--- config.mk ---
export PLATFORM = asap7
export DESIGN_NAME = mini_regfile
export DESIGN_NICKNAME = d
export VERILOG_FILES = /design/src/rtl/minimips_pkg.sv /design/src/rtl/regfile_read_port.sv /design/src/rtl/mini_regfile.sv
export SDC_FILE = /design/constraint.sdc
export NUM_CORES = 1
export LEC_CHECK = 0
export ABC_AREA = 1
export BUFFER_PORTS_ARGS = -buffer_cell BUFx3_ASAP7_75t_R
export CORE_MARGIN = 1
export CORE_UTILIZATION = 45
export CORNER = BC
export DETAILED_ROUTE_END_ITERATION = 16
export SYNTH_ARGS = -nofsm -noshare
export SYNTH_HDL_FRONTEND = slang
export SYNTH_SLANG_ARGS = --single-unit
--- constraint.sdc ---
# times in ps, capacitances in fF
create_clock -name clk -period 295 [get_ports clk]
set_input_delay 29.5 -clock clk [delete_from_list [all_inputs] [get_ports clk]]
set_output_delay 29.5 -clock clk [all_outputs]
set_load 0.5 [all_outputs]
--- src/rtl/minimips_pkg.sv ---
// Shared MiniMIPS datapath definitions: default widths, register-file geometry and word/index types.
package minimips_pkg;

  localparam int unsigned DEF_DATA_W = 32;
  localparam int unsigned DEF_ADDR_W = 3;
  localparam int unsigned REG_COUNT  = 2 ** DEF_ADDR_W;
  localparam int unsigned ZERO_REG   = 0;

  typedef logic [DEF_DATA_W-1:0] reg_word_t;
  typedef logic [DEF_ADDR_W-1:0] reg_addr_t;

endpackage

--- src/rtl/regfile_read_port.sv ---
// One combinational read port: word select, register-0 force and optional write-through forwarding.
module regfile_read_port
  import minimips_pkg::*;
#(
  parameter int unsigned DATA_W = DEF_DATA_W,
  parameter int unsigned ADDR_W = DEF_ADDR_W,
  parameter bit          BYPASS = 1'b1
) (
  input  logic [ADDR_W-1:0]                     rd_addr,
  input  logic [(2**ADDR_W)-1:0][DATA_W-1:0]    words,
  input  logic                                  fwd_en,
  input  logic [ADDR_W-1:0]                     wr_addr,
  input  logic [DATA_W-1:0]                     wr_data,
  output logic [DATA_W-1:0]                     rd_data
);

  always_comb begin
    rd_data = words[rd_addr];
    if (rd_addr == '0) begin
      rd_data = '0;
    end
    // fwd_en already excludes register 0 and reset, so a hit is always a real write
    if (BYPASS && fwd_en && (wr_addr == rd_addr)) begin
      rd_data = wr_data;
    end
  end

endmodule

--- src/rtl/mini_regfile.sv ---
// Two-read/one-write register file for MiniMIPS; register 0 reads as zero and holds no storage.
module mini_regfile
  import minimips_pkg::*;
#(
  parameter int unsigned DATA_W = DEF_DATA_W,
  parameter int unsigned ADDR_W = DEF_ADDR_W,
  parameter bit          BYPASS = 1'b1
) (
  input  logic              clk,
  input  logic              rst_n,
  input  logic              we,
  input  logic [ADDR_W-1:0] wr_addr,
  input  logic [DATA_W-1:0] wr_data,
  input  logic [ADDR_W-1:0] rd_addr1,
  input  logic [ADDR_W-1:0] rd_addr2,
  output logic [DATA_W-1:0] rd_data1,
  output logic [DATA_W-1:0] rd_data2,
  output logic              wr_ack
);

  localparam int unsigned DEPTH = 2 ** ADDR_W;

  logic [DEPTH-1:1][DATA_W-1:0] mem;
  logic [DEPTH-1:0][DATA_W-1:0] words;
  logic                         wr_fire;
  logic                         fwd_en;

  assign wr_fire = we && (wr_addr != '0);
  // Forwarding is masked during reset so reads stay zero for any address
  assign fwd_en  = wr_fire && rst_n;
  assign words   = {mem, {DATA_W{1'b0}}};

  always_ff @(posedge clk or negedge rst_n) begin
    if (!rst_n) begin
      mem    <= '0;
      wr_ack <= 1'b0;
    end else begin
      wr_ack <= wr_fire;
      if (wr_fire) begin
        mem[wr_addr] <= wr_data;
      end
    end
  end

  regfile_read_port #(
    .DATA_W (DATA_W),
    .ADDR_W (ADDR_W),
    .BYPASS (BYPASS)
  ) u_port1 (
    .rd_addr (rd_addr1),
    .words   (words),
    .fwd_en  (fwd_en),
    .wr_addr (wr_addr),
    .wr_data (wr_data),
    .rd_data (rd_data1)
  );

  regfile_read_port #(
    .DATA_W (DATA_W),
    .ADDR_W (ADDR_W),
    .BYPASS (BYPASS)
  ) u_port2 (
    .rd_addr (rd_addr2),
    .words   (words),
    .fwd_en  (fwd_en),
    .wr_addr (wr_addr),
    .wr_data (wr_data),
    .rd_data (rd_data2)
  );

endmodule

==> summary.txt, run 1 <==
Grt ovf: 0
Worst hold path type: input pin to async pin
WP data arrival: 226 ps
CTS tree: done
RSZ-0062 raised after global routing: no
Final Hold Fails: 6
Post-synthesis cell type count: 27
DP Area: 262 um2
# IOs: 109
Worst setup path class: input pin to output pin
Via count: 18014
Most common cell after layout, fill and taps aside: NOR2x1
Minimum hold slack: -1.24 ps
Status: finished with violations
Crit. End Element: output pin
Leading cell types in the layout, fill and taps excluded: 346 x NOR2x1, 257 x OAI21x1, 226 x NAND2x1, 225 x DFFASRHQNx1, 225 x TIEHIx1
WL M4: 610 um
Final TNS setup: 0 ps
Worst Path Required: 266 ps
Dominant cell type by area after synthesis: DFFASRHQNx1
Final period utilization: 86.6%
Antenna Nets Post-Route: 0
Worst Tran Pin Value: 295 ps
Clock buffers created by TritonCTS: 15
Root buffer cell: BUFx8
Pwr Density: 14200 nW/um2
Crit-path max FO: 32
Synthesized area per cell: 0.132 um2
Via/cell ratio: 7.70
LEAKAGE: 135 nW
1st-pass router iterations: 4
Fin util: 50.3%
RR Startpoint: mem[63]
Final-stage net count: 2206
Clock transition at path regs: 13 ps
Sw Share: 36.2%
Die Y: 25.4 um
Most used cell, CP: BUFx3
Placeable core area: 542 um2
Cell depth of the worst flop-to-flop path: 2
FF+latch count, synth: 225
Worst path slowest cell: AND2x4
First-pass GRT wire length: 9530 um
DRC: 0
Initial cell density of the core: 45.4%
Max Cap Viol: 0
Failing checks: negative hold slack
Final setup viols: 0
Vias in the first global route: 16128
DR WL/cell: 2.72 um
Synth area leaders: DFFASRHQNx1 35%, NOR2x1 12%, OAI21x1 12%, NAND2x1 8.0%, AOI21x1 7.6%
Clock share of power: 24.5%
Combinational Power Share: 35.4%
Synthesized area: 246 um2
Layout Area Growth over Synthesis: 10.6%
Chip Width: 25.4 um
Routability congestion estimate from global placement: 0.542
Die area: 645 um2
Relative slew slack: 7.76%
Int Power: 2.46 mW
Largest net degree at the start of global routing: 121
Clock skew: 0 ps
Proportion of netlist area held by the largest area contributor: 34.6%
Row cnt: 86
Ant diodes: 0
Seq pwr share: 40.1%
Worst skew pair latency: 62 ps
Register area share after synthesis: 34.6%
Minimum clock period: 255 ps
Dpl hpwl: 3840 um
CTS max path bufs: 3
P_sw: 1.40 mW
CTS Sinks: 225
Slew Viols, Final: 0
Worst path max stage delay: 39 ps
Total of cells resized after clock tree synthesis: 0
Total power: 3.86 mW
Fin area: 272 um2
DRT Wirelength: 6360 um
Max IR drop VDD: 5.20 mV
Worst setup SP type: input pin
M3 wire len: 3170 um
I/O Buffers: 108
GRT Total Usage: 11.9%
Warnings from Yosys: 1
CTS H-tree lvls: 1
M2 WL: 2480 um
Max Fclk: 3920 MHz
Critical path, cell by cell: BUFx2 -> BUFx3 -> NAND2x1 -> AOI21x1 -> BUFx3 -> AND2x4 -> OAI21x1 -> BUFx3
Mapped Cells: 1867
Reg2Reg Setup Slack: 197 ps
Share of cells above drive strength 1: 21.3%
DR iter-0 viols: 337
Worst reg2reg endpoint: mem[63]
## cell families after synthesis
kind of cell / synth area share, %
xor+xnor: 0.409
buf+inv: 8.30
flops: 34.6
compound gates: 30.4
simple gates: 26.2
other cells: 0.0178
## flip-flops by register name (all words and copies together) (netlist names)
signal,flops
wr_ack,1
mem,224
## layout make-up
cell class | instances | area, um2
fill | 2984 | 269
multi-input combinational | 1355 | 140
sequential | 225 | 85.3
timing repair buffer | 233 | 21.4
tie | 225 | 9.84
clock buffer | 21 | 5.34
tap | 172 | 5.02
inverter | 107 | 4.74
clock inverter | 3 | 0.262
## worst max-delay path by stage
stage,from,to,slack (ps)
finish,we,rd_data1[12],40
global route,we,rd_data1[12],29
CTS,we,rd_data1[12],40
detailed placement,rst_n,rd_data1[12],38
global placement,rst_n,rd_data1[16],39
floorplan,rd_addr2[1],rd_data2[10],117
## stage by stage
| stage | std cells | setup WS [ps] |
|---|---|---|
| after floorplan | 2091 | 117 |
| after CTS | 2340 | 39.7 |
| after global placement | 2247 | 39.2 |
| after detailed placement | 2247 | 38.3 |
| after global routing | 2341 | 29.4 |
| final | 2341 | 39.7 |
## worst max-delay path, delay by kind of cell
kind	cells	cell delay, ps
buffers and inverters	4	67
AND/OR/NAND/NOR	2	59
AO/OA/AOI/OAI	2	45
## power by group through the flow
stage,Sequential [mW],Combinational (mW),Clock (mW)
after floorplan,1.55,1.12,0
after global placement,1.57,1.33,0
after detailed placement,1.57,1.34,0
after CTS,1.55,1.36,0.951
after global routing,1.56,1.43,0.983
final,1.55,1.36,0.945
## synthesized netlist by cell type
cell and n:
AND2x2 29, AND2x4 1, AO21x1 80, AOI211x1 16
AOI21x1 161, BUFx12f 7, BUFx2 123, BUFx3 33
BUFx4 5, BUFx4f 3, BUFx5 1, BUFx6f 7
DFFASRHQNx1 225, INVx1 104, INVx2 2, INVx3 1
NAND2x1 226, NAND2x2 6, NAND3x1 64, NOR2x1 346
NOR3x2 2, OA21x2 160, OAI21x1 257, OR3x1 1
TIEHIx1 1, XOR2x1 3, XOR2x2 3
## routing by layer
layer | global-route usage, % | vias up | part of all wire (%)
M2 | 29.7 | 10453 | 39
M6 | 0 | 0 | 0.047
M1 | - | 6435 | -
M4 | 2.41 | 92 | 9.6
M3 | 24.2 | 1032 | 50
M5 | 1.33 | 2 | 1.6
M7 | 0 | - | 0
## timing repair
item | 4_1_cts | 5_1_grt
hold endpoints to repair | 185 | 2
setup buffers | 0 | 0
hold buffers | 69 | 1
No activity file was read; power rests on OpenSTA's default activity.
==> inputs of run 2 (changes only) <==
==> constraint.sdc (replaced) <==
# times in ps, capacitances in fF
create_clock -name clk -period 300 [get_ports clk]
set_input_delay 30 -clock clk [delete_from_list [all_inputs] [get_ports clk]]
set_output_delay 30 -clock clk [all_outputs]
set_load 0.5 [all_outputs]
==> run 2 against run 1 <==
  * The run now ends clean
  * Non-clock buffer count up 9
  * Utilization up 0.13 points
  * Worst hold slack better by 4.1 ps
  * Via count up 1.2%
  * Global-route usage up 0.23 points
  * Setup slack worse by 15 ps
  * Final cell count up 0.38%
  * Sequential power about the same
  * Clock skew unchanged
  * Sequential cell count unchanged
  * First-iteration DRC count down 7.4%
  * Critical path type unchanged
  * Largest cell class unchanged
==> summary.txt, run 2 (synthesis gave the netlist of run 1 again) <==
Via/cell ratio: 7.76
Fin area: 273 um2
First-pass GRT wire length: 9720 um
Worst skew pair latency: 64 ps
Crit. End Element: output pin
Worst setup SP type: input pin
Max Fclk: 3630 MHz
Place WS: 35.0 ps
Chip Width: 25.4 um
Clock buffers created by TritonCTS: 15
Final period utilization: 91.7%
CTS H-tree lvls: 1
Worst setup path class: input pin to output pin
Fillers: 2929
Max layer used: M5
WP data arrival: 245 ps
Leading cell types in the layout, fill and taps excluded: 346 x NOR2x1, 257 x OAI21x1, 226 x NAND2x1, 225 x DFFASRHQNx1, 225 x TIEHIx1
M3 wire len: 3130 um
M2 WL: 2560 um
Largest registers: mem x224, wr_ack x1
Max reg flops: 224
Minimum hold slack: 2.88 ps
DP Cell Count: 2251
DRC: 0
Total power: 3.82 mW
Placeable core area: 542 um2
Vias in the first global route: 16296
Final WS setup: 24.8 ps
Clock skew: 0 ps
Minimum clock period: 275 ps
Max Cap Viol: 0
Worst Path Required: 270 ps
Final Hold Fails: 0
Share of cells above drive strength 1: 21.6%
Worst hold path type: input pin to async pin
Antenna Nets Post-Route: 0
DR iter-0 viols: 312
Routability congestion estimate from global placement: 0.551
RSZ-0062 raised after global routing: no
CTS tree: done
Pwr Density: 14000 nW/um2
Dpl hpwl: 3990 um
Relative slew slack: 0.0662%
CTS max path bufs: 3
Most common cell after layout, fill and taps aside: NOR2x1
Worst Tran Pin Value: 320 ps
Post-CTS Setup Bufs: 0
DR WL/cell: 2.74 um
Final setup viols: 0
Crit-path max FO: 32
Largest Register: mem
Reg2Reg Setup Slack: 200 ps
# IOs: 109
I/O Buffers: 108
Largest net degree at the start of global routing: 97
Final-stage net count: 2215
Die area: 645 um2
Fin util: 50.4%
1st-pass router iterations: 4
Status: completed
WL M4: 647 um
Slew Viols, Final: 0
Die Y: 25.4 um
Final TNS setup: 0 ps
Root buffer cell: BUFx8
Clock transition at path regs: 12 ps
GRT Total Usage: 12.1%
DRT Wirelength: 6440 um
Grt ovf: 0
CTS Sinks: 225
Max IR drop VDD: 4.79 mV
LEAKAGE: 135 nW
Ant diodes: 0
Row cnt: 86
Initial cell density of the core: 45.4%
Fin cells: 2350
Layout Area Growth over Synthesis: 10.9%
DP Area: 262 um2
Via count: 18231
## run 2: cell count changes in the layout (fill, tap and decap cells not counted)
cell / before / now
CKINVDCx5p33: 0 / 1
BUFx8: 5 / 7
BUFx3: 132 / 138
BUFx2: 72 / 76
INVx5: 1 / 0
BUFx6f: 29 / 28
BUFx24: 1 / 0
INVx4: 1 / 0
## run 2: final cells by class
| cell class | count | area, um2 | share of cell area [%] |
|---|---|---|---|
| multi-input combinational | 1355 | 140 | 51.4 |
| sequential | 225 | 85.3 | 31.2 |
| timing repair buffer | 242 | 21.7 | 7.96 |
| tie | 225 | 9.84 | 3.60 |
| clock buffer | 22 | 5.61 | 2.06 |
| tap | 172 | 5.02 | 1.84 |
| inverter | 107 | 4.74 | 1.74 |
| clock inverter | 2 | 0.394 | 0.144 |
## run 2: worst paths after layout
check,start,end,cells past startpoint
max,rd_addr2[2],rd_data2[15],7
min,rst_n,mem[79],3
max reg2reg,mem[200],mem[200],2
min reg2reg,mem[143],mem[143],2
max in group asynchronous,rst_n,mem[119],4
min in group clk,wr_data[23],mem[55],3
## run 2: what timing repair did
item,CTS,global route
resized for setup,0,0
hold endpoints to repair,200,0
hold buffers,75,0
setup endpoints to repair,0,0
## run 2: worst max-delay path, stage by stage
cell and delay (ps):
BUFx3 26, XOR2x1 26, NOR3x2 15, BUFx3 51
NAND3x1 34, OAI21x1 12, BUFx3 14
## run 2: per-layer routing
| metal | up-vias | GRT usage [%] |
|---|---|---|
| M6 | 0 | 0 |
| M5 | 0 | 1.47 |
| M7 | - | 0 |
| M1 | 6453 | - |
| M3 | 1066 | 24.4 |
| M2 | 10616 | 30.8 |
| M4 | 96 | 2.20 |
## run 2: power by group
group          internal [mW]  total, mW  leakage [nW]  switching [mW]
Combinational          0.624       1.34           102           0.721
Sequential              1.30       1.52          27.2           0.226
Clock                  0.522      0.951          5.62           0.429
Total                   2.44       3.82           135            1.38
==> inputs of run 3 (changes only) <==
==> constraint.sdc (replaced) <==
# times in ps, capacitances in fF
create_clock -name clk -period 300 [get_ports clk]
set_input_delay 60 -clock clk [delete_from_list [all_inputs] [get_ports clk]]
set_output_delay 60 -clock clk [all_outputs]
set_load 0.5 [all_outputs]
==> run 3 against run 2 <==
  * The run now ends with max-slew violations unresolved
  * Global-route usage down 0.59 points
  * Via count fell by 3.0%
  * Register-to-register slack gained 2 ps
==> summary.txt, run 3 (synthesis gave the netlist of run 1 again) <==
CTS Sinks: 225
Final TNS setup: 0 ps
Root buffer cell: BUFx8
Total of cells resized after clock tree synthesis: 0
Most Crowded Layer GR: M2
CTS tree: done
LEAKAGE: 136 nW
Max IR drop VDD: 5.50 mV
Reg2Reg Setup Slack: 202 ps
Largest registers: mem x224, wr_ack x1
Status: finished with violations
Layout Area Growth over Synthesis: 10.3%
M2 Usage GRT: 29.6%
Largest net degree at the start of global routing: 117
Final setup viols: 0
CTS H-tree lvls: 1
Crit-path max FO: 22
DR WL/cell: 2.67 um
DRC: 0
Cell depth of the worst flop-to-flop path: 2
Row cnt: 86
Worst hold path type: input pin to register
Worst setup path class: input pin to output pin
Worst min-delay path startpoint: wr_data[5]
Max Cap Viol: 0
Vias in the first global route: 15791
GR Util M3: 22.8%
Antenna Nets Post-Route: 0
M4 GRT Util: 2.37%
Placeable core area: 542 um2
Most common cell after layout, fill and taps aside: NOR2x1
Fin util: 50.1%
Relative slew slack: -6.63%
Final period utilization: 99.1%
Via/cell ratio: 7.67
Final Hold Fails: 0
Max Fclk: 3360 MHz
I/O Buffers: 108
Failing checks: max-slew violations
WHS Endpoint: mem[197]
RR Startpoint: mem[129]
Ant diodes: 0
Hold Path Depth: 2
WP data arrival: 237 ps
Minimum clock period: 297 ps
Worst skew pair latency: 66 ps
Crit. End Element: output pin
Routability congestion estimate from global placement: 0.559
Post-CTS Setup Bufs: 0
Worst Tran Pin Value: 341 ps
GRT Total Usage: 11.5%
Fillers: 2907
Die area: 645 um2
Die Y: 25.4 um
Leading cell types in the layout, fill and taps excluded: 346 x NOR2x1, 257 x OAI21x1, 226 x NAND2x1, 225 x DFFASRHQNx1, 225 x TIEHIx1
Slew Viols, Final: 25
Clock skew: 0 ps
Pwr Density: 14000 nW/um2
Worst Path Required: 240 ps
DR iter-0 viols: 312
Final-stage net count: 2168
1st-pass router iterations: 5
Clock transition at path regs: 17 ps
CTS max path bufs: 3
# IOs: 109
Hold buffer count at cts: 0
Share of cells above drive strength 1: 20.0%
Worst reg2reg endpoint: mem[129]
Dpl hpwl: 4150 um
Initial cell density of the core: 45.4%
Grt ovf: 0
Clock buffers created by TritonCTS: 15
First-pass GRT wire length: 9290 um
Largest Register: mem
RSZ-0062 raised after global routing: no
Via count: 17686
Max reg flops: 224
Worst setup SP type: input pin
Chip Width: 25.4 um
DRT Wirelength: 6150 um
-- run 3: metal layers --
layer	vias to the layer above	wire length, um	part of all wire [%]
M7	-	0	0
M6	0	0	0
M5	0	96	1.6
M4	80	595	9.7
M3	1014	2980	48
M2	10231	2490	40
M1	6361	-	-
-- run 3: report_power, final --
group          leakage (nW)  total, mW  internal, mW  switching [mW]
clock network          5.68      0.954         0.513           0.441
logic                   103       1.33         0.614           0.713
registers              27.2       1.52          1.30           0.226
-- run 3: cell type report --
cell class / count / area [um2] / area share [%]
Clock inverter: 5 / 0.700 / 0.258
Inverter: 107 / 4.74 / 1.75
Multi-Input combinational cell: 1355 / 140 / 51.7
Clock buffer: 21 / 5.39 / 1.99
Tap cell: 172 / 5.02 / 1.85
Tie cell: 225 / 9.84 / 3.62
Timing Repair Buffer: 195 / 20.1 / 7.40
Sequential cell: 225 / 85.3 / 31.4
-- run 3: critical path, cell delays in order --
cell and delay, ps:
BUFx3 18, XOR2x2 31, NOR3x2 15, BUFx6f 21
NAND3x1 30, OAI21x1 12, BUFx3 14
-- run 3: through the flow --
stage	cell area, um2	worst slack, ps	hold WS, ps	power [mW]	std cells
finish	272	2.62	12.8	3.80	2305
global route	272	2.88	10.0	3.92	2305
CTS	272	12.6	8.58	3.82	2305
detailed placement	265	13.3	51.0	2.87	2279
global placement	265	14.6	50.6	2.86	2279
floorplan	256	61.3	43.1	2.62	2091
-- run 3: how the worst max path moves through the flow --
stage | slack [ps] | depth (start not counted) | end | from
after global placement | 15 | 7 | rd_data2[5] | rd_addr2[0]
after detailed placement | 13 | 7 | rd_data2[5] | rd_addr2[0]
final | 3 | 7 | rd_data1[15] | rd_addr1[0]
after global routing | 3 | 7 | rd_data1[12] | rd_addr1[0]
after CTS | 13 | 7 | rd_data2[5] | rd_addr2[0]
after floorplan | 61 | 7 | rd_data2[10] | rd_addr2[1]
